===== src/rtl/wb_pkg.sv =====
// Shared types and constants for the writeback arbiter and its pending-result queue.
package wb_pkg;

    localparam int XLEN            = 32;
    localparam int REG_ADDR_W      = 5;
    localparam int DEFAULT_AGE_MAX = 4;

    typedef struct packed {
        logic [REG_ADDR_W-1:0] rd;
        logic [XLEN-1:0]       data;
    } wb_entry_t;

    typedef enum logic [1:0] {
        SEL_NONE = 2'd0,
        SEL_ALU  = 2'd1,
        SEL_FIFO = 2'd2
    } wb_sel_e;

endpackage


===== src/rtl/wb_fifo.sv =====
// Strict FIFO of pending multi-cycle results; head is visible combinationally while non-empty.
module wb_fifo
    import wb_pkg::*;
#(
    parameter int DEPTH = 2
) (
    input  logic                   clk,
    input  logic                   rstn,
    input  logic                   push,
    input  wb_entry_t              push_entry,
    input  logic                   pop,
    output wb_entry_t              head,
    output logic [$clog2(DEPTH):0] count
);

    localparam int PTR_W = $clog2(DEPTH);
    localparam int CNT_W = PTR_W + 1;

    wb_entry_t        mem_r [DEPTH];
    logic [PTR_W-1:0] wr_ptr_r;
    logic [PTR_W-1:0] rd_ptr_r;
    logic [CNT_W-1:0] count_r;
    logic             push_ok_s;
    logic             pop_ok_s;

    // Guard against overflow/underflow even if a caller misbehaves.
    always_comb begin
        push_ok_s = push && (count_r < CNT_W'(DEPTH));
        pop_ok_s  = pop && (count_r != CNT_W'(0));
    end

    // Entry storage needs no reset: an entry is only read after it was written.
    always_ff @(posedge clk) begin
        if (push_ok_s) begin
            mem_r[wr_ptr_r] <= push_entry;
        end
    end

    // Pointers wrap naturally because DEPTH is a power of two.
    always_ff @(posedge clk) begin
        if (!rstn) begin
            wr_ptr_r <= PTR_W'(0);
            rd_ptr_r <= PTR_W'(0);
            count_r  <= CNT_W'(0);
        end else begin
            if (push_ok_s) begin
                wr_ptr_r <= wr_ptr_r + PTR_W'(1);
            end
            if (pop_ok_s) begin
                rd_ptr_r <= rd_ptr_r + PTR_W'(1);
            end
            case ({push_ok_s, pop_ok_s})
                2'b10:   count_r <= count_r + CNT_W'(1);
                2'b01:   count_r <= count_r - CNT_W'(1);
                default: count_r <= count_r;
            endcase
        end
    end

    assign head  = mem_r[rd_ptr_r];
    assign count = count_r;

endmodule


===== src/rtl/wb_arbiter.sv =====
// Writeback port arbiter: the ALU has priority, multi-cycle results queue and win once aged out.
module wb_arbiter
    import wb_pkg::*;
#(
    parameter int DEPTH   = 2,
    parameter int AGE_MAX = DEFAULT_AGE_MAX
) (
    input  logic                   clk,
    input  logic                   rstn,
    input  logic                   alu_valid,
    input  logic [REG_ADDR_W-1:0]  alu_rd,
    input  logic [XLEN-1:0]        alu_data,
    output logic                   alu_stall,
    input  logic                   mc_valid,
    output logic                   mc_ready,
    input  logic [REG_ADDR_W-1:0]  mc_rd,
    input  logic [XLEN-1:0]        mc_data,
    output logic                   regwrite_wb,
    output logic [REG_ADDR_W-1:0]  rd_wb,
    output logic [XLEN-1:0]        write_data_register_wb,
    output logic [$clog2(DEPTH):0] pend_count
);

    localparam int CNT_W = $clog2(DEPTH) + 1;
    localparam int AGE_W = $clog2(AGE_MAX + 1);

    wb_entry_t        fifo_head_s;
    wb_entry_t        push_entry_s;
    logic [CNT_W-1:0] fifo_count_s;
    logic             push_s;
    logic             pop_s;
    logic             nonempty_s;
    logic             age_hit_s;
    logic             alu_wr_s;
    wb_sel_e          sel_s;
    logic [AGE_W-1:0] age_r;

    wb_fifo #(
        .DEPTH (DEPTH)
    ) u_fifo (
        .clk        (clk),
        .rstn       (rstn),
        .push       (push_s),
        .push_entry (push_entry_s),
        .pop        (pop_s),
        .head       (fifo_head_s),
        .count      (fifo_count_s)
    );

    // Acceptance uses registered occupancy only; x0 results are accepted and dropped.
    always_comb begin
        mc_ready          = (fifo_count_s < CNT_W'(DEPTH));
        push_s            = mc_valid && mc_ready && (mc_rd != REG_ADDR_W'(0));
        push_entry_s.rd   = mc_rd;
        push_entry_s.data = mc_data;
        nonempty_s        = (fifo_count_s != CNT_W'(0));
        age_hit_s         = nonempty_s && (age_r == AGE_W'(AGE_MAX));
        alu_wr_s          = alu_valid && (alu_rd != REG_ADDR_W'(0));
    end

    // Source selection: aged head, then ALU, then any queued head.
    always_comb begin
        sel_s     = SEL_NONE;
        alu_stall = 1'b0;
        if (age_hit_s) begin
            sel_s     = SEL_FIFO;
            alu_stall = alu_wr_s;
        end else if (alu_wr_s) begin
            sel_s = SEL_ALU;
        end else if (nonempty_s) begin
            sel_s = SEL_FIFO;
        end else begin
            sel_s = SEL_NONE;
        end
        pop_s = (sel_s == SEL_FIFO);
    end

    // Head age: counts cycles the head waits, saturating, cleared on pop or when empty.
    always_ff @(posedge clk) begin
        if (!rstn) begin
            age_r <= AGE_W'(0);
        end else if (pop_s || !nonempty_s) begin
            age_r <= AGE_W'(0);
        end else if (age_r != AGE_W'(AGE_MAX)) begin
            age_r <= age_r + AGE_W'(1);
        end else begin
            age_r <= age_r;
        end
    end

    // Registered writeback port; address/data hold when nothing is selected.
    always_ff @(posedge clk) begin
        if (!rstn) begin
            regwrite_wb            <= 1'b0;
            rd_wb                  <= REG_ADDR_W'(0);
            write_data_register_wb <= XLEN'(0);
        end else begin
            case (sel_s)
                SEL_ALU: begin
                    regwrite_wb            <= 1'b1;
                    rd_wb                  <= alu_rd;
                    write_data_register_wb <= alu_data;
                end
                SEL_FIFO: begin
                    regwrite_wb            <= 1'b1;
                    rd_wb                  <= fifo_head_s.rd;
                    write_data_register_wb <= fifo_head_s.data;
                end
                default: begin
                    regwrite_wb <= 1'b0;
                end
            endcase
        end
    end

    assign pend_count = fifo_count_s;

endmodule

===== config.mk =====
export PLATFORM = ihp-sg13g2
export DESIGN_NAME = wb_arbiter
export DESIGN_NICKNAME = d
export VERILOG_FILES = /design/src/rtl/wb_pkg.sv /design/src/rtl/wb_fifo.sv /design/src/rtl/wb_arbiter.sv
export SDC_FILE = /design/constraint.sdc
export NUM_CORES = 1
export LEC_CHECK = 0
export BUFFER_PORTS_ARGS = -buffer_cell sg13g2_buf_1
export CAP_MARGIN = 20
export CELL_PAD_IN_SITES_DETAIL_PLACEMENT = 0
export CELL_PAD_IN_SITES_GLOBAL_PLACEMENT = 2
export CORE_ASPECT_RATIO = 0.7
export CORE_MARGIN = 20
export CORE_UTILIZATION = 40
export CTS_CLUSTER_DIAMETER = 40
export DETAILED_ROUTE_END_ITERATION = 8
export GPL_TIMING_DRIVEN = 0
export HOLD_SLACK_MARGIN = 0.02
export PLACE_DENSITY = 0.77
export SLEW_MARGIN = 20
export SYNTH_ARGS = -nofsm -noshare
export SYNTH_HDL_FRONTEND = slang
export SYNTH_HIERARCHICAL = 1
export SYNTH_SLANG_ARGS = --single-unit
export TNS_END_PERCENT = 100

===== constraint.sdc =====
create_clock -name clk -period 1.6 [get_ports clk]
set_input_delay 0.24 -clock clk [delete_from_list [all_inputs] [get_ports clk]]
set_output_delay 0.24 -clock clk [all_outputs]
set_load 0.1 [all_outputs]

===== ihp-sg13g2_excerpts/config.mk =====
# Excerpt of ihp-sg13g2/config.mk
# The design's config.mk overrides what is set with ?=.
export DONT_USE_CELLS += \
sg13g2_lgcp_1 \
sg13g2_sighold \
sg13g2_slgcp_1 \
sg13g2_dfrbp_2
export MIN_ROUTING_LAYER    ?= Metal2
export MAX_ROUTING_LAYER    ?= Metal5

===== ihp-sg13g2_excerpts/tech.lef =====
# Excerpt of ihp-sg13g2/lef/sg13g2_tech.lef
LAYER Metal1
  TYPE ROUTING ;
  DIRECTION HORIZONTAL ;
  PITCH 0.42 ;
  WIDTH 0.16 ;
END Metal1
LAYER Metal2
  TYPE ROUTING ;
  DIRECTION VERTICAL ;
  PITCH 0.48 ;
  WIDTH 0.20 ;
END Metal2
LAYER Metal3
  TYPE ROUTING ;
  DIRECTION HORIZONTAL ;
  PITCH 0.42 ;
  WIDTH 0.20 ;
END Metal3
LAYER Metal4
  TYPE ROUTING ;
  DIRECTION VERTICAL ;
  PITCH 0.48 ;
  WIDTH 0.20 ;
END Metal4
LAYER Metal5
  TYPE ROUTING ;
  DIRECTION HORIZONTAL ;
  PITCH 0.42 ;
  WIDTH 0.20 ;
END Metal5
# Excerpt of ihp-sg13g2/lef/sg13g2_stdcell.lef
SITE CoreSite
  CLASS CORE ;
  SIZE 0.48 BY 3.78 ;
END CoreSite

===== ihp-sg13g2_excerpts/setRC.tcl =====
# Excerpt of ihp-sg13g2/setRC.tcl
# Resistance in kohm and capacitance in pF, per um of wire. Final timing uses extracted values instead.
set_layer_rc -layer Metal2 -resistance 2.53519E-03 -capacitance 1.69121E-04
set_layer_rc -layer Metal3 -resistance 1.54329E-03 -capacitance 1.82832E-04
set_layer_rc -layer Metal4 -resistance 6.31424E-04 -capacitance 1.66454E-04
set_layer_rc -layer Metal5 -resistance 6.84051E-04 -capacitance 8.57431E-05
set_wire_rc -signal -resistance 2.07259E-03 -capacitance 1.73072E-04
set_wire_rc -clock -resistance 2.48603E-03 -capacitance 1.44812E-04

===== ihp-sg13g2_excerpts/cells.lib =====
/* Excerpt of the cell library that the flow read, with its values unchanged. It holds, for a
   selection of cell families, the type with the most instances after synthesis of run 1. Some cells
   of the worst setup path after synthesis of run 1 are included. Some of that path's arcs have
   their delay table, with only the index points near the path's slews and loads. Further tables are
   examples, with their first few index points only. Other cells, attributes and tables are omitted.
   */
/* ihp-sg13g2/lib/sg13g2_stdcell_typ_1p20V_25C.lib */
library (sg13g2_stdcell_typ_1p20V_25C) {
  delay_model : table_lookup;
  capacitive_load_unit (1,pf);
  leakage_power_unit : "1pW";
  time_unit : "1ns";
  voltage_unit : "1V";
  nom_temperature : 25;
  nom_voltage : 1.2;
  operating_conditions (sg13g2_stdcell_typ_1p20V_25C) {
    process : 1;
    temperature : 25;
    voltage : 1.2;
  }
  lu_table_template (TIMING_DELAY_7x7ds1) {
    variable_1 : input_net_transition;
    variable_2 : total_output_net_capacitance;
  }
  power_lut_template (passive_POWER_7x1ds1) {
    variable_1 : input_transition_time;
  }
  cell (sg13g2_a21o_1) {
    area : 12.7008;
    cell_leakage_power : 158.296;
    pin (X) {
      direction : "output";
      function : "((A1*A2)+B1)";
    }
    pin (A1) {
      direction : "input";
      capacitance : 0.00271758;
    }
    pin (A2) {
      direction : "input";
      capacitance : 0.00280734;
    }
    pin (B1) {
      direction : "input";
      capacitance : 0.00263163;
    }
  }
  cell (sg13g2_dfrbpq_1) {
    area : 48.9888;
    cell_leakage_power : 510.516;
    pin (Q) {
      direction : "output";
      function : "IQ";
      timing () {
        related_pin : "CLK";
        timing_sense : non_unate;
        timing_type : rising_edge;
        cell_rise (TIMING_DELAY_7x7ds1) {
          index_1 ("0.0186, 0.0966, 0.174");
          index_2 ("0.108, 0.18");
          values ( \
            "0.456284, 0.655461", \
            "0.494267, 0.693571", \
            "0.519756, 0.718981" \
          );
        }
      }
    }
    pin (CLK) {
      direction : "input";
      capacitance : 0.00276968;
      internal_power () {
        rise_power (passive_POWER_7x1ds1) {
          index_1 ("0.0186, 0.0966");
          values ( \
            "0.0110468, 0.0106605" \
          );
        }
      }
    }
    pin (D) {
      direction : "input";
      capacitance : 0.00141962;
    }
    pin (RESET_B) {
      direction : "input";
      capacitance : 0.00508666;
    }
    ff (IQ,IQN) {
      clear : "RESET_B'";
      clocked_on : "CLK";
      next_state : "D";
    }
  }
  cell (sg13g2_inv_1) {
    area : 5.4432;
    pin (Y) {
      direction : "output";
      function : "!(A)";
      timing () {
        related_pin : "A";
        timing_sense : negative_unate;
        timing_type : combinational;
        cell_fall (TIMING_DELAY_7x7ds1) {
          index_1 ("0.3294, 0.6408");
          index_2 ("0.108, 0.18");
          values ( \
            "0.447722, 0.613551", \
            "0.59548, 0.788178" \
          );
        }
      }
    }
    pin (A) {
      direction : "input";
      capacitance : 0.00286745;
    }
  }
  cell (sg13g2_mux2_1) {
    area : 18.144;
    cell_leakage_power : 246.339;
    pin (X) {
      direction : "output";
      function : "(!S*A0)+(S*A1)";
    }
    pin (A0) {
      direction : "input";
      capacitance : 0.00278055;
    }
    pin (A1) {
      direction : "input";
      capacitance : 0.00288461;
    }
    pin (S) {
      direction : "input";
      capacitance : 0.00505031;
    }
  }
  cell (sg13g2_nand2_1) {
    area : 7.2576;
    pin (Y) {
      direction : "output";
      function : "!(A*B)";
      timing () {
        related_pin : "A";
        timing_sense : negative_unate;
        timing_type : combinational;
        cell_rise (TIMING_DELAY_7x7ds1) {
          index_1 ("0.174, 0.3294, 0.6408, 1.263");
          index_2 ("0.001, 0.0234");
          values ( \
            "0.0541793, 0.163308", \
            "0.0673349, 0.215685", \
            "0.0822709, 0.29173", \
            "0.0964593, 0.388683" \
          );
        }
        cell_fall (TIMING_DELAY_7x7ds1) {
          index_1 ("0.0186, 0.0966, 0.174, 0.3294");
          index_2 ("0.001, 0.0234");
          values ( \
            "0.0301493, 0.124142", \
            "0.0529312, 0.165599", \
            "0.0657727, 0.201198", \
            "0.083334, 0.257155" \
          );
        }
      }
    }
    pin (A) {
      direction : "input";
      capacitance : 0.00288593;
    }
    pin (B) {
      direction : "input";
      capacitance : 0.00297812;
    }
  }
  cell (sg13g2_nor2_1) {
    area : 7.2576;
    pin (Y) {
      direction : "output";
      function : "!(A+B)";
      timing () {
        related_pin : "B";
        timing_sense : negative_unate;
        timing_type : combinational;
        cell_rise (TIMING_DELAY_7x7ds1) {
          index_1 ("0.0186, 0.0966");
          index_2 ("0.0648, 0.108");
          values ( \
            "0.406183, 0.654438", \
            "0.442158, 0.690831" \
          );
        }
      }
    }
    pin (A) {
      direction : "input";
      capacitance : 0.00304068;
    }
    pin (B) {
      direction : "input";
      capacitance : 0.00291906;
    }
  }
}

==> After elaboration in Yosys (flattened, before gate mapping) <==
Memory sizes are Yosys's and may differ from the RTL's. A register that Yosys moved wholly into a read port is not among the register bits.
Cells that the tools add are included.
W data, S select, Z words.
{ "op_classes": {"n_addsub": 5, "magnitude_cmp": 1, "n_eq_ne": 6, "muxes": 12, "bitwise_logic": 1, "reduce_logical": 15} }
{ "ops": {"columns": ["operator", "count"], "rows": [
  ["$pmux W32 S2", 1],
  ["$pmux W5 S2", 1],
  ["$reduce_bool A5 Y1", 2],
  ["$logic_and A1 B1 Y1", 6],
  ["$mux W1", 6],
  ["$mux W2", 3],
  ["$reduce_bool A2 Y1", 3],
  ["$eq A2 B1 Y1 const B", 2],
  ["$eq A2 B2 Y1 const B", 2],
  ["$pmux W2 S2", 1],
  ["$reduce_or A2 Y1", 2],
  ["$add A3 B1 Y3 const B", 1],
  ["$eq A3 B3 Y1 const B", 1],
  ["$ne A3 B3 Y1 const B", 1],
  ["$add A1 B1 Y1 const B", 2],
  ["$add A2 B1 Y2 const B", 1],
  ["$lt A2 B2 Y1 const B", 1],
  ["$sub A2 B1 Y2 const B", 1],
  ["$logic_not A1 Y1", 1],
  ["$logic_or A1 B1 Y1", 1],
  ["$not A1 Y1", 1]
]} }
{ "word_totals": {"register_bits": 45, "ram_bits": 74, "in_bits": 78, "output_inout_bits": 42, "wordCells": 48, "memories": 1} }
{ "memory_table": {"columns": ["name", "depth", "width", "rd", "rd_clocked_by_memory_dff", "write_ports", "line_no", "rtl"], "rows": [
  ["u_fifo.mem_r", 2, 37, 1, 1, 1, "wb_fifo.sv:19", "wb_entry_t mem_r [DEPTH];"]
]} }

==> Depth between registers and ports, before layout <==
Gate-level depths: netlist of run 1.
{ "depth": {"depth_word": 8, "ltp_mapped": 8, "depth_no_buf": 6} }

==> Cells and area by module <==
Netlist of run 1, hierarchy kept.
{ "modules_own_cells": {"columns": ["module", "instances", "cells_each", "area_each_um2", "seq_area_each_um2"], "rows": [
  ["wb_fifo", 1, 221, 6372.1, 3870.1],
  ["wb_arbiter", 1, 191, 3873.7, 2008.5]
]} }

==> Worst setup path before layout of run 1 <==
OpenSTA, ideal clock, no wires.
{ "synth_path": {"path_kind": "reg2out", "from": "register u_fifo.count_r[1], in the netlist u_fifo/count[1]", "to": "output port alu_stall", "arrival_ns": 1.836, "required_ns": 1.360, "path_slack_ns": -0.476, "stages_incl_launch_ff": 5, "path_buffers": 0, "cell_sequence": "dfrbpq_1 -> inv_1 -> nand2_1 -> nand2_1 -> nor2_1"} }
{ "synth_via": {"elab_chain_len": 3} }
{ "synth_lines": {"columns": ["item", "line_no", "rtl"], "rows": [
  ["start: declaration", "wb_fifo.sv:22", "logic [CNT_W-1:0] count_r;"],
  ["start signal: assignment", "wb_fifo.sv:53", "2'b10: count_r <= count_r + CNT_W'(1);"],
  ["start signal: assignment", "wb_fifo.sv:54", "2'b01: count_r <= count_r - CNT_W'(1);"],
  ["start signal: assignment", "wb_fifo.sv:55", "default: count_r <= count_r;"],
  ["$reduce_bool A2 Y1", "wb_arbiter.sv:56", "nonempty_s = (fifo_count_s != CNT_W'(0));"],
  ["$logic_and A1 B1 Y1", "wb_arbiter.sv:57", "age_hit_s = nonempty_s && (age_r == AGE_W'(AGE_MAX));"],
  ["$mux W1", "wb_arbiter.sv:65", "if (age_hit_s) begin"],
  ["end: declaration", "wb_arbiter.sv:13", "output logic alu_stall,"]
]} }
Every way passes these cells.

==> Worst setup path in the final report of run 1 <==
{ "layout_path": {"from": "register age_r[2]", "to": "output port alu_stall"} }
{ "layout_via": {"elab_chain_len": 3} }
{ "layout_lines": {"columns": ["item", "line_no", "rtl"], "rows": [
  ["start: declaration", "wb_arbiter.sv:36", "logic [AGE_W-1:0] age_r;"],
  ["start signal: assignment", "wb_arbiter.sv:85", "age_r <= age_r + AGE_W'(1);"],
  ["start signal: assignment", "wb_arbiter.sv:87", "age_r <= age_r;"],
  ["$eq A3 B3 Y1", "wb_arbiter.sv:57", null],
  ["$logic_and A1 B1 Y1", "wb_arbiter.sv:57", null],
  ["$mux W1", "wb_arbiter.sv:65", null]
]} }
Every way passes these cells.

==> The excerpt's cells in the synthesized netlist of run 1 <==
{ "synth_cells_by_type": {"columns": ["cell", "count", "total_area_um2"], "rows": [
  ["mux2_1", 142, 2576.4],
  ["dfrbpq_1", 120, 5878.7],
  ["a21o_1", 37, 469.9],
  ["nor2_1", 10, 72.6],
  ["inv_1", 5, 27.2],
  ["nand2_1", 3, 21.8],
  ["other types (24)", 95, 1199.2],
  ["all cells", 412, 10245.8]
]} }

==> Worst setup path after synthesis of run 1, arc by arc <==
OpenSTA, ideal clock, no wires.
{ "synth_path_start": {"path_kind": "reg2out", "launch_clock_arrival_ns": 0.0000} }
{ "synth_path_arcs": {"columns": ["cell", "arc", "edges", "input_slew_ns", "load_pF", "cell_delay_ns"], "rows": [
  ["dfrbpq_1", "CLK -> Q", "rise -> rise", 0.0000, 0.1172, 0.4728],
  ["inv_1", "A -> Y", "rise -> fall", 0.4795, 0.1085, 0.5202],
  ["nand2_1", "A -> Y", "fall -> rise", 0.4099, 0.0121, 0.1523],
  ["nand2_1", "A -> Y", "rise -> fall", 0.1287, 0.0028, 0.0683],
  ["nor2_1", "B -> Y", "fall -> rise", 0.0488, 0.1000, 0.6226]
]} }
{ "synth_capture": {"arrival_ns": 1.8362, "required_ns": 1.3600, "path_slack_ns": -0.4762} }

==> impl_metrics.env, run 1 <==
export IMPL_mappedNetlistArea_sq_um=10200
export IMPL_run_status="finished with violations"
export IMPL_worst_ep_arrival_time_ps=1280
export IMPL_routed_wl_metal3_um=10100
export IMPL_hold_class="primary input to flip-flop"
export IMPL_route_vias_total=3737
export IMPL_maxCapViolCount=0
export IMPL_die_y_um=174
export IMPL_syn_instance_count=412
export IMPL_ctsRootBufferMaster="buf_8"
export IMPL_layout_area_overhead_pct=34.5
export IMPL_fp_dieW_um=231
export IMPL_synth_lib_cells_used_distinct=30
export IMPL_floorplan_initialDensity_pct=41.7
export IMPL_grt_first_pass_wirelength_um=32300
export IMPL_timing_rr_end="write_data_register_wb[15]$_SDFFE_PN0P_"
export IMPL_layout_setup_ws_ps=78.6
export IMPL_finalHoldViolations=0
export IMPL_core_rowCount=34
export IMPL_setup_worst_path_start="age_r[2]$_SDFFE_PP0P_"
export IMPL_clkSinkCount=120
export IMPL_vias_per_cell=5.10
export IMPL_setup_viol_count_final=0
export IMPL_worst_case_vdd_ir_drop_v=0.0116
export IMPL_synth_area_per_cell_sq_um=24.9
export IMPL_final_layout_size_suffix_gt1_share_pct=13.8
export IMPL_required_ps=1360
export IMPL_drt_wl_total_um=21600
export IMPL_clock_pin_slew_reported_for_the_worst_setup_and_hold_paths_after_clock_tree_synthesis_ps=20
export IMPL_total_leakage_power_nw=776
export IMPL_setup_reg_to_reg_worst_slack_ps=110
export IMPL_ant_nets=0
export IMPL_largest_net_degree_at_the_start_of_global_routing=17
export IMPL_fill_cells=1303
export IMPL_power_per_cell_area_nw_per_um2=818
export IMPL_place_worst_setup_slack_ps=-512
export IMPL_final_max_slew_viol_count=0
export IMPL_synth_seq_area_share_pct=57.4
export IMPL_detail_route_wirelength_metal2_um=11400
export IMPL_placed_cells_incl_taps=674
export IMPL_start_kind="flip-flop"
export IMPL_r2r_worst_path_cells=10
export IMPL_synthesis_yosys_warnings=4
export IMPL_path_class="flip-flop to primary output"
export IMPL_final_min_period_over_clock_period_pct=95.1
export IMPL_timing_critical_path_to="alu_stall"
export IMPL_grt_antenna_before_repair=0
export IMPL_worst_pin_slew_ps=460
export IMPL_critical_path_peak_fanout=2
export IMPL_maxSlewHeadroom_pct=81.7
export IMPL_detailedRoute_firstPassIterationCount=4
export IMPL_globalRoute_totalOverflow=0
export IMPL_numCtsBuffers=49
export IMPL_globalplace_congestion=0.546
export IMPL_final_nets=805
export IMPL_metal4_length_um=157
export IMPL_dieArea_sq_um=40200
export IMPL_ys_seq_elements=120
export IMPL_cts_hold_buffers_added=0
export IMPL_clock_insertion_delay_at_the_later_pin_of_the_skew_report_ps=370
export IMPL_number_of_cells_traversed_by_the_worst_hold_path=2
export IMPL_n_antenna_cell=0
export IMPL_gr_usage_all_layers_pct=7.27
export IMPL_cts_buffer_depth=3
export IMPL_hpwlAfterDp_um=17100
export IMPL_grt_pass1_vias=4335
export IMPL_core_sq_um=24600
export IMPL_post_route_drc_count=0
export IMPL_r2r_start="age_r[2]$_SDFFE_PP0P_"
export IMPL_cts_tree="built"
export IMPL_tapcell_inserted=0
export IMPL_io_pins=120
export IMPL_drt_initial_drc_count=92
export IMPL_layout_min_cycle_time_ps=1520
export IMPL_cts_max_level=5
export IMPL_input_output_buffers=119
export IMPL_post_layout_nonfiller_instances=733
export IMPL_clock_fmax_ghz=0.657
export IMPL_fanout_violations=1
export IMPL_endpoint_kind="primary output"
export IMPL_post_drt_wl_per_cell_um=29.5
export IMPL_timing_clock_skew_ps=4.77
export IMPL_violations="fanout limit"
-- through the flow --
stage	util, %	hold slack [ps]	total power, mW	setup TNS [ps]	area [sq um]
after detailed placement	49.5	309	7.15	-30080	12200
after global placement	48.8	288	7.05	0	12000
final	56.1	77.0	11.3	0	13800
after CTS	56.0	51.8	11.3	0	13700
after global routing	56.1	39.3	11.7	-6.10	13800
after floorplan	-	271	6.73	0	11100
-- sequential cells by signal, summed over array words and instances (netlist names), named ones only --
| signal | flops |
|---|---|
| u_fifo/rd_ptr_r | 1 |
| u_fifo/wr_ptr_r | 1 |
| u_fifo/mem_r | 74 |
| u_fifo/count | 2 |
| write_data_register_wb | 32 |
| regwrite_wb | 1 |
| age_r | 3 |
| rd_wb | 5 |
-- critical path, cell delays in order (launching register included) --
cell and delay, ps:
dfrbpq_1 190, nor2b_1 140, nand2b_1 100, buf_1 90, nor2_2 50, buf_1 350
-- cells in the mapped netlist, drive strengths merged --
master	n	area (sq um)
mux2	150	2740
xor2	2	29.0
nand3	1	9.07
nor2	11	83.5
nor4	1	10.9
o21ai	2	18.1
buf	24	423
dfrbpq	120	5880
a21oi	2	23.6
nand2b	4	41.7
a21o	37	470
nand2	3	21.8
nor3	3	34.5
a22oi	2	21.7
nand3b	1	12.7
xnor2	1	14.5
inv	5	27.2
and2	37	336
tiehi	2	14.5
and3	1	12.7
nor2b	3	27.2
-- metal layers --
layer	share of wire [%]	global-route usage, %	vias to the layer above
Metal4	0.73	0	2
Metal3	47	12.4	23
Metal5	0.0046	0	-
Metal2	53	17.1	1644
Metal1	-	-	2068
-- cell type report --
cell class / instances / area (sq um) / share of cell area (%)
inverter: 5 / 32.7 / 0.237
tie: 120 / 871 / 6.32
clock buffer: 49 / 1500 / 10.9
clock inverter: 8 / 43.5 / 0.316
multi-input combinational: 261 / 3910 / 28.4
timing repair buffer: 146 / 1120 / 8.10
sequential: 120 / 5880 / 42.7
buffer: 24 / 423 / 3.07
-- repair_timing --
item / in CTS / in global routing
gates resized for setup: 14 / 9
pin swaps: 1 / 0
setup endpoints to repair: 63 / 66
hold endpoints to repair: 0 / 0
setup buffers: 1 / 1
-- power breakdown --
part,switching [mW],internal [mW],total (mW)
clock network,1.18,2.97,4.15
logic,0.866,0.856,1.72
registers,0.261,5.14,5.40
-- cells in the final DEF (no fill, tap or decap) --
cell type,instances
mux2_1,142
buf_1,133
tiehi,120
dfrbpq_1,119
buf_8,40
and2_1,37
a21o_1,37
buf_2,22
buf_16,19
inv_1,12
nor2_1,9
mux2_2,8
buf_4,5
nor2b_1,3
nand2b_1,3
nand2_1,3
a22oi_1,2
nor2_2,2
nor3_1,2
o21ai_1,2
xor2_1,2
inv_4,1
nor3_2,1
a21oi_2,1
nor4_1,1
and3_1,1
nand3_1,1
xnor2_1,1
nand2b_2,1
nand3b_1,1
a21oi_1,1
dfrbpq_2,1
-- how the worst min path moves through the flow --
stage	from	endpoint	slack [ps]
after floorplan	age_r[0]$_SDFFE_PP0P_	age_r[0]$_SDFFE_PP0P_	270
after global placement	age_r[0]$_SDFFE_PP0P_	age_r[0]$_SDFFE_PP0P_	290
after detailed placement	u_fifo/mem_r[0][3]$_DFFE_PP_	u_fifo/mem_r[0][3]$_DFFE_PP_	310
after CTS	mc_data[26]	u_fifo/mem_r[0][26]$_DFFE_PP_	50
after global routing	mc_data[4]	u_fifo/mem_r[0][4]$_DFFE_PP_	40
final	mc_data[23]	u_fifo/mem_r[1][23]$_DFFE_PP_	80
-- kinds of logic after synthesis --
logic type	synth area share, %
buffers and inverters	4.39
xor gates and xnor gates	0.425
AOI/OAI and AO/OA	5.21
other	0.142
and+or+nand+nor	5.76
muxes	26.7
DFF	57.4
No activity file was read; power rests on OpenSTA's default activity.
==> run 2: changes to the inputs <==
Settings changed: ABC_AREA set to 1, CORE_UTILIZATION 40 to 36.
==> impl_metrics.env, run 2 <==
export IMPL_placed_cells_incl_taps=974
export IMPL_cts_max_level=5
export IMPL_tapcell_inserted=0
export IMPL_synth_lib_cells_used_distinct=23
export IMPL_clock_fmax_ghz=0.686
export IMPL_largest_net_degree_at_the_start_of_global_routing=17
export IMPL_setup_viol_count_final=0
export IMPL_total_leakage_power_nw=975
export IMPL_gr_usage_all_layers_pct=7.50
export IMPL_clock_pin_slew_reported_for_the_worst_setup_and_hold_paths_after_clock_tree_synthesis_ps=30
export IMPL_post_route_drc_count=0
export IMPL_grt_pass1_vias=5635
export IMPL_place_area_sq_um=12900
export IMPL_p_sw_mw=2.44
export IMPL_synthesis_yosys_warnings=4
export IMPL_detailedRoute_firstPassIterationCount=4
export IMPL_globalRoute_totalOverflow=0
export IMPL_numCtsBuffers=49
export IMPL_post_synth_top_count_cell="nand2_1"
export IMPL_worst_ep_arrival_time_ps=1700
export IMPL_synth_area_per_cell_sq_um=15.5
export IMPL_timing_clock_skew_ps=4.80
export IMPL_route_vias_total=4998
export IMPL_most_common_layout_cells="196 x nand2_1, 149 x buf_1, 129 x inv_1, 120 x tiehi, 119 x dfrbpq_1"
export IMPL_ctsRootBufferMaster="buf_8"
export IMPL_post_drt_wl_per_cell_um=24.5
export IMPL_core_rowCount=37
export IMPL_io_pins=120
export IMPL_globalplace_congestion=0.504
export IMPL_mappedNetlistArea_sq_um=10800
export IMPL_clock_insertion_delay_at_the_later_pin_of_the_skew_report_ps=360
export IMPL_cts_tree="built"
export IMPL_synthFlopType="dfrbpq_1"
export IMPL_drt_wl_total_um=25300
export IMPL_maxCapViolCount=0
export IMPL_ys_seq_elements=120
export IMPL_n_antenna_cell=0
export IMPL_hold_class="primary input to flip-flop"
export IMPL_final_nets=1106
export IMPL_final_layout_size_suffix_gt1_share_pct=10.7
export IMPL_fanout_violations=1
export IMPL_post_layout_nonfiller_instances=1034
export IMPL_setup_tns_final_ps=0
export IMPL_input_output_buffers=119
export IMPL_multi_input_comb_area_sq_um=3750
export IMPL_ant_nets=0
export IMPL_worst_case_vdd_ir_drop_v=0.00925
export IMPL_floorplan_initialDensity_pct=37.5
export IMPL_reg_largest_list="u_fifo/mem_r: 74 flops, write_data_register_wb: 32 flops, rd_wb: 5 flops"
export IMPL_final_min_period_over_clock_period_pct=91.1
export IMPL_post_synth_top_area_cell="dfrbpq_1"
export IMPL_cts_buffer_depth=3
export IMPL_synthTopCellsByArea="dfrbpq_1 54%, nand2_1 13%, nand3_1 6.4%"
export IMPL_power_share_combinational_pct=14.6
export IMPL_power_per_cell_area_nw_per_um2=746
export IMPL_detail_route_wirelength_metal2_um=12700
export IMPL_dieArea_sq_um=45800
export IMPL_registers_top_by_ff_count="u_fifo/mem_r"
export IMPL_core_sq_um=28900
export IMPL_leading_cell_type_in_the_layout_fill_and_taps_excluded="nand2_1"
export IMPL_final_design_area_no_fill_sq_um=14500
export IMPL_required_ps=1850
export IMPL_fill_cells=1759
export IMPL_final_max_slew_viol_count=0
export IMPL_layout_min_cycle_time_ps=1460
export IMPL_die_y_um=185
export IMPL_hpwlAfterDp_um=20600
export IMPL_metal4_length_um=213
export IMPL_grt_antenna_before_repair=0
export IMPL_cts_hold_buffers_added=0
export IMPL_switching_share_pct=22.6
export IMPL_critical_path_peak_fanout=8
export IMPL_routed_wl_metal3_um=12400
export IMPL_run_status="finished with violations"
export IMPL_synth_seq_area_share_pct=54.2
export IMPL_clkSinkCount=120
export IMPL_drt_initial_drc_count=168
export IMPL_worst_pin_slew_ps=447
export IMPL_layout_area_overhead_pct=33.6
export IMPL_endpoint_kind="flip-flop"
export IMPL_ff_latch_area_sq_um=5880
export IMPL_synth_cells_most_frequent="197 x nand2_1, 122 x inv_1, 120 x dfrbpq_1"
export IMPL_fp_dieW_um=247
export IMPL_vias_per_cell=4.83
export IMPL_p_int_mw=8.37
export IMPL_clock_power_share_pct=38.4
export IMPL_grt_first_pass_wirelength_um=38300
export IMPL_power_share_sequential_pct=47.0
export IMPL_start_kind="flip-flop"
export IMPL_finalHoldViolations=0
export IMPL_largest_register_ffs=74
export IMPL_path_class="flip-flop to flip-flop"
export IMPL_syn_instance_count=697
export IMPL_synth_largest_type_area_fraction_pct=54.2
export IMPL_maxSlewHeadroom_pct=82.2
export IMPL_violations="fanout limit"
export IMPL_total_power_mw=10.8
run 2: cell count changes after synthesis, moves of 3 or more:
cell,previous run,this run
buf_4,1,17
mux2_2,8,0
a21o_1,37,0
nand2_1,3,197
nand3_1,1,77
inv_1,5,122
nand2b_1,3,0
mux2_1,142,37
o21ai_1,2,74
buf_16,3,0
and2_1,37,0
run 2: path summary, 6_finish.rpt:
path                          from                                 endpoint  slack (ps)  cells past startpoint
max reg2reg  age_r[0]$_SDFFE_PP0P_  write_data_register_wb[27]$_SDFFE_PN0P_         140                     11
min                    mc_data[12]            u_fifo/mem_r[0][12]$_DFFE_PP_          60                      3
min reg2reg  age_r[0]$_SDFFE_PP0P_                    age_r[0]$_SDFFE_PP0P_         270                      1
max          age_r[0]$_SDFFE_PP0P_  write_data_register_wb[27]$_SDFFE_PN0P_         140                     11
run 2: final cells by class:
cell class,count,area share (%)
plain buffers,40,3.75
clock inverters,8,0.301
flip-flops and latches,120,40.6
tie cells,120,6.01
repair buffers,162,8.42
clock buffers,49,10.4
inverters,122,4.60
multi-input cells,413,25.9
run 2: kinds of logic (layout without fill, tap and decap cells):
| group | count (synthesis) | in the layout | share of synthesized area [%] |
|---|---|---|---|
| flops | 120 | 120 | 54.2 |
| xor+xnor | 2 | 2 | 0.268 |
| other cells | 2 | 120 | 0.134 |
| mux | 37 | 37 | 6.19 |
| simple gates | 296 | 296 | 21.4 |
| buf+inv | 162 | 381 | 11.1 |
| compound gates | 78 | 78 | 6.58 |
run 2: power by group through the flow:
stage	Clock, mW	Sequential (mW)	Combinational, mW
final	4.15	5.08	1.58
after global routing	4.34	5.13	1.77
after CTS	4.19	5.08	1.60
after detailed placement	0	5.11	1.59
after global placement	0	5.09	1.51
after floorplan	0	5.45	0.753
run 2: stage by stage:
step                      utilization (%)  hold slack [ps]  setup WS (ps)
final                                50.0             61.2            142
after global routing                 50.0             46.0          -7.61
after CTS                            49.9             43.9           16.8
after detailed placement             44.4              260           -236
after global placement               43.4              255            134
after floorplan                         -              245           12.0
run 2: critical path: stages, from the launching register on:
cell and delay, ps:
dfrbpq_1 180, nor2_1 120, nand2_2 80, nand3_1 80, buf_2 110, buf_4 100, buf_2 140, buf_8 100
buf_1 150, nand3_1 150, nand3_1 80, nand2_1 50
run 2: repair_timing:
item | in CTS | in global routing
setup endpoints to repair | 41 | 81
hold endpoints to repair | 0 | 0
resized for setup | 7 | 16
setup buffers | 3 | 0
pin swaps | 2 | 1
run 2: per-layer routing:
layer / part of all wire [%] / global-route usage [%]
Metal5: 0 / 0
Metal4: 0.84 / 0
Metal3: 49 / 13.6
Metal2: 50 / 16.7
==> run 3: changes to the inputs <==
Settings changed: BUFFER_PORTS_ARGS -buffer_cell sg13g2_buf_1 to -buffer_cell sg13g2_buf_4, CORE_ASPECT_RATIO 0.7 to not set.
==> impl_metrics.env, run 3 (same netlist as run 2, synthesis figures left out) <==
export IMPL_io_pins=120
export IMPL_final_nets=1104
export IMPL_leading_cell_type_in_the_layout_fill_and_taps_excluded="nand2_1"
export IMPL_numCtsBuffers=49
export IMPL_clock_insertion_delay_at_the_later_pin_of_the_skew_report_ps=370
export IMPL_post_route_drc_count=0
export IMPL_worst_hold_end="u_fifo/count[0]$_SDFFE_PN0P_"
export IMPL_maxCapViolCount=0
export IMPL_n_antenna_cell=0
export IMPL_largest_net_degree_at_the_start_of_global_routing=17
export IMPL_globalRoute_totalOverflow=0
export IMPL_layout_min_cycle_time_ps=1490
export IMPL_ctsRootBufferMaster="buf_8"
export IMPL_power_per_cell_area_nw_per_um2=713
export IMPL_crit_path_cell_trace="buf_2 -> buf_1 -> buf_2 -> buf_1 -> mux2_1 -> inv_1 -> nand3_1 -> nand3_1 -> nand2_1"
export IMPL_grt_first_pass_wirelength_um=38500
export IMPL_layout_area_overhead_pct=41.4
export IMPL_final_layout_size_suffix_gt1_share_pct=21.7
export IMPL_finalHoldViolations=0
export IMPL_dieArea_sq_um=45600
export IMPL_detailedRoute_firstPassIterationCount=4
export IMPL_kind_of_cell_adding_the_most_delay_to_the_critical_path="buffers and inverters"
export IMPL_run_status="finished with violations"
export IMPL_hold_class="primary input to flip-flop"
export IMPL_critical_path_peak_fanout=8
export IMPL_buffers_and_inverters_on_the_worst_path=5
export IMPL_grt_pass1_vias=5679
export IMPL_die_y_um=214
export IMPL_fanout_violations=1
export IMPL_cts_tree="built"
export IMPL_reg_largest_list="u_fifo/mem_r: 74 flops, write_data_register_wb: 32 flops, rd_wb: 5 flops"
export IMPL_total_power_mw=10.9
export IMPL_number_of_cells_traversed_by_the_worst_hold_path=3
export IMPL_start_kind="flip-flop"
export IMPL_most_common_layout_cells="196 x nand2_1, 137 x buf_4, 129 x inv_1, 120 x tiehi, 119 x dfrbpq_1"
export IMPL_clock_pin_slew_reported_for_the_worst_setup_and_hold_paths_after_clock_tree_synthesis_ps=20
export IMPL_setup_viol_count_final=0
export IMPL_clkSinkCount=120
export IMPL_worst_ep_arrival_time_ps=1750
export IMPL_post_drt_wl_per_cell_um=24.6
export IMPL_route_vias_total=5106
export IMPL_cts_buffer_depth=3
export IMPL_tapcell_inserted=0
export IMPL_hpwlAfterDp_um=20400
export IMPL_place_area_sq_um=13700
export IMPL_floorplan_initialDensity_pct=36.8
export IMPL_vias_per_cell=4.95
export IMPL_maxSlewHeadroom_pct=90.1
export IMPL_fp_dieW_um=214
export IMPL_critical_path_slowest_cell="buf_1"
export IMPL_r2r_worst_path_cells=9
export IMPL_input_output_buffers=119
export IMPL_violations="fanout limit"
export IMPL_cts_max_level=5
export IMPL_worst_pin_slew_ps=248
export IMPL_clock_fmax_ghz=0.670
export IMPL_core_sq_um=29500
export IMPL_drt_wl_total_um=25300
export IMPL_hp_start="rstn"
export IMPL_setup_reg_to_reg_worst_slack_ps=110
export IMPL_ant_nets=0
export IMPL_core_rowCount=45
export IMPL_total_leakage_power_nw=988
export IMPL_setup_tns_final_ps=0
export IMPL_timing_clock_skew_ps=10.3
export IMPL_final_design_area_no_fill_sq_um=15300
export IMPL_fill_cells=1722
export IMPL_grt_antenna_before_repair=0
export IMPL_gr_usage_all_layers_pct=7.67
export IMPL_required_ps=1850
export IMPL_drt_initial_drc_count=179
export IMPL_endpoint_kind="flip-flop"
export IMPL_largest_register_ffs=74
export IMPL_timing_rr_end="write_data_register_wb[10]$_SDFFE_PN0P_"
export IMPL_final_min_period_over_clock_period_pct=93.2
export IMPL_max_stage_delay_ps=230
export IMPL_registers_top_by_ff_count="u_fifo/mem_r"
export IMPL_rsz_0062_raised_after_global_routing="false"
export IMPL_globalplace_congestion=0.496
export IMPL_timing_critical_path_depth=9
export IMPL_worst_case_vdd_ir_drop_v=0.0160
export IMPL_final_max_slew_viol_count=0
export IMPL_path_class="flip-flop to flip-flop"
==> run 3: final cells by class <==
class	count	area, sq um	share of cell area [%]
Inverter	122	666	4.35
Tie cell	120	871	5.68
Multi-Input combinational cell	413	3760	24.5
Clock inverter	8	43.5	0.284
Timing Repair Buffer	160	2060	13.4
Buffer	40	543	3.54
Clock buffer	49	1500	9.82
Sequential cell	120	5880	38.4
==> run 3: worst max path at each step <==
stage	end	slack (ps)	startpoint
5_1_grt	write_data_register_wb[10]$_SDFFE_PN0P_	4	flip-flop
2_1_floorplan	u_fifo/mem_r[1][3]$_DFFE_PP_	10	u_fifo/count[1]$_SDFFE_PN0P_
3_3_place_gp	flip-flop	160	alu_rd[0]
3_5_place_dp	flip-flop	-230	alu_rd[2]
4_1_cts	flip-flop	10	u_fifo/count[1]$_SDFFE_PN0P_
6_report	write_data_register_wb[10]$_SDFFE_PN0P_	110	flip-flop
==> run 3: report_power, final <==
part	total, mW	switching (mW)	internal, mW
logic	1.71	1.06	0.646
clock network	4.13	1.15	2.97
registers	5.08	0.200	4.88
==> run 3: through the flow <==
step / util, % / worst slack (ps) / std cells / hold slack [ps]
4_1_cts: 51.9 / 12.0 / 1032 / 24.8
3_5_place_dp: 46.5 / -227 / 974 / 267
6_report: 52.0 / 108 / 1032 / 47.2
5_1_grt: 52.0 / 3.63 / 1032 / 20.7
3_3_place_gp: 45.6 / 163 / 934 / 256
2_1_floorplan: - / 12.0 / 815 / 245
==> run 3: timing repair <==
action,CTS,global route
hold buffers,0,0
endpoints found under the setup margin,52,77
setup buffers,1,0
pin swaps,1,2
gates resized for setup,9,10
==> run 3: metal layers <==
layer	wire length, um	share of wire [%]	global-route usage (%)	vias up
Metal5	1	0.0039	0	-
Metal4	244	0.96	0	2
Metal3	12000	47	13.1	54
Metal2	13100	52	18.1	2239
Metal1	-	-	-	2811
==> run 3: worst reg2reg max path, stage by stage, from the launching register on <==
cell and delay [ps]:
dfrbpq_1 160, buf_2 90, buf_1 220, buf_2 160, buf_1 230, mux2_1 230
inv_1 40, nand3_1 120, nand3_1 90, nand2_1 50
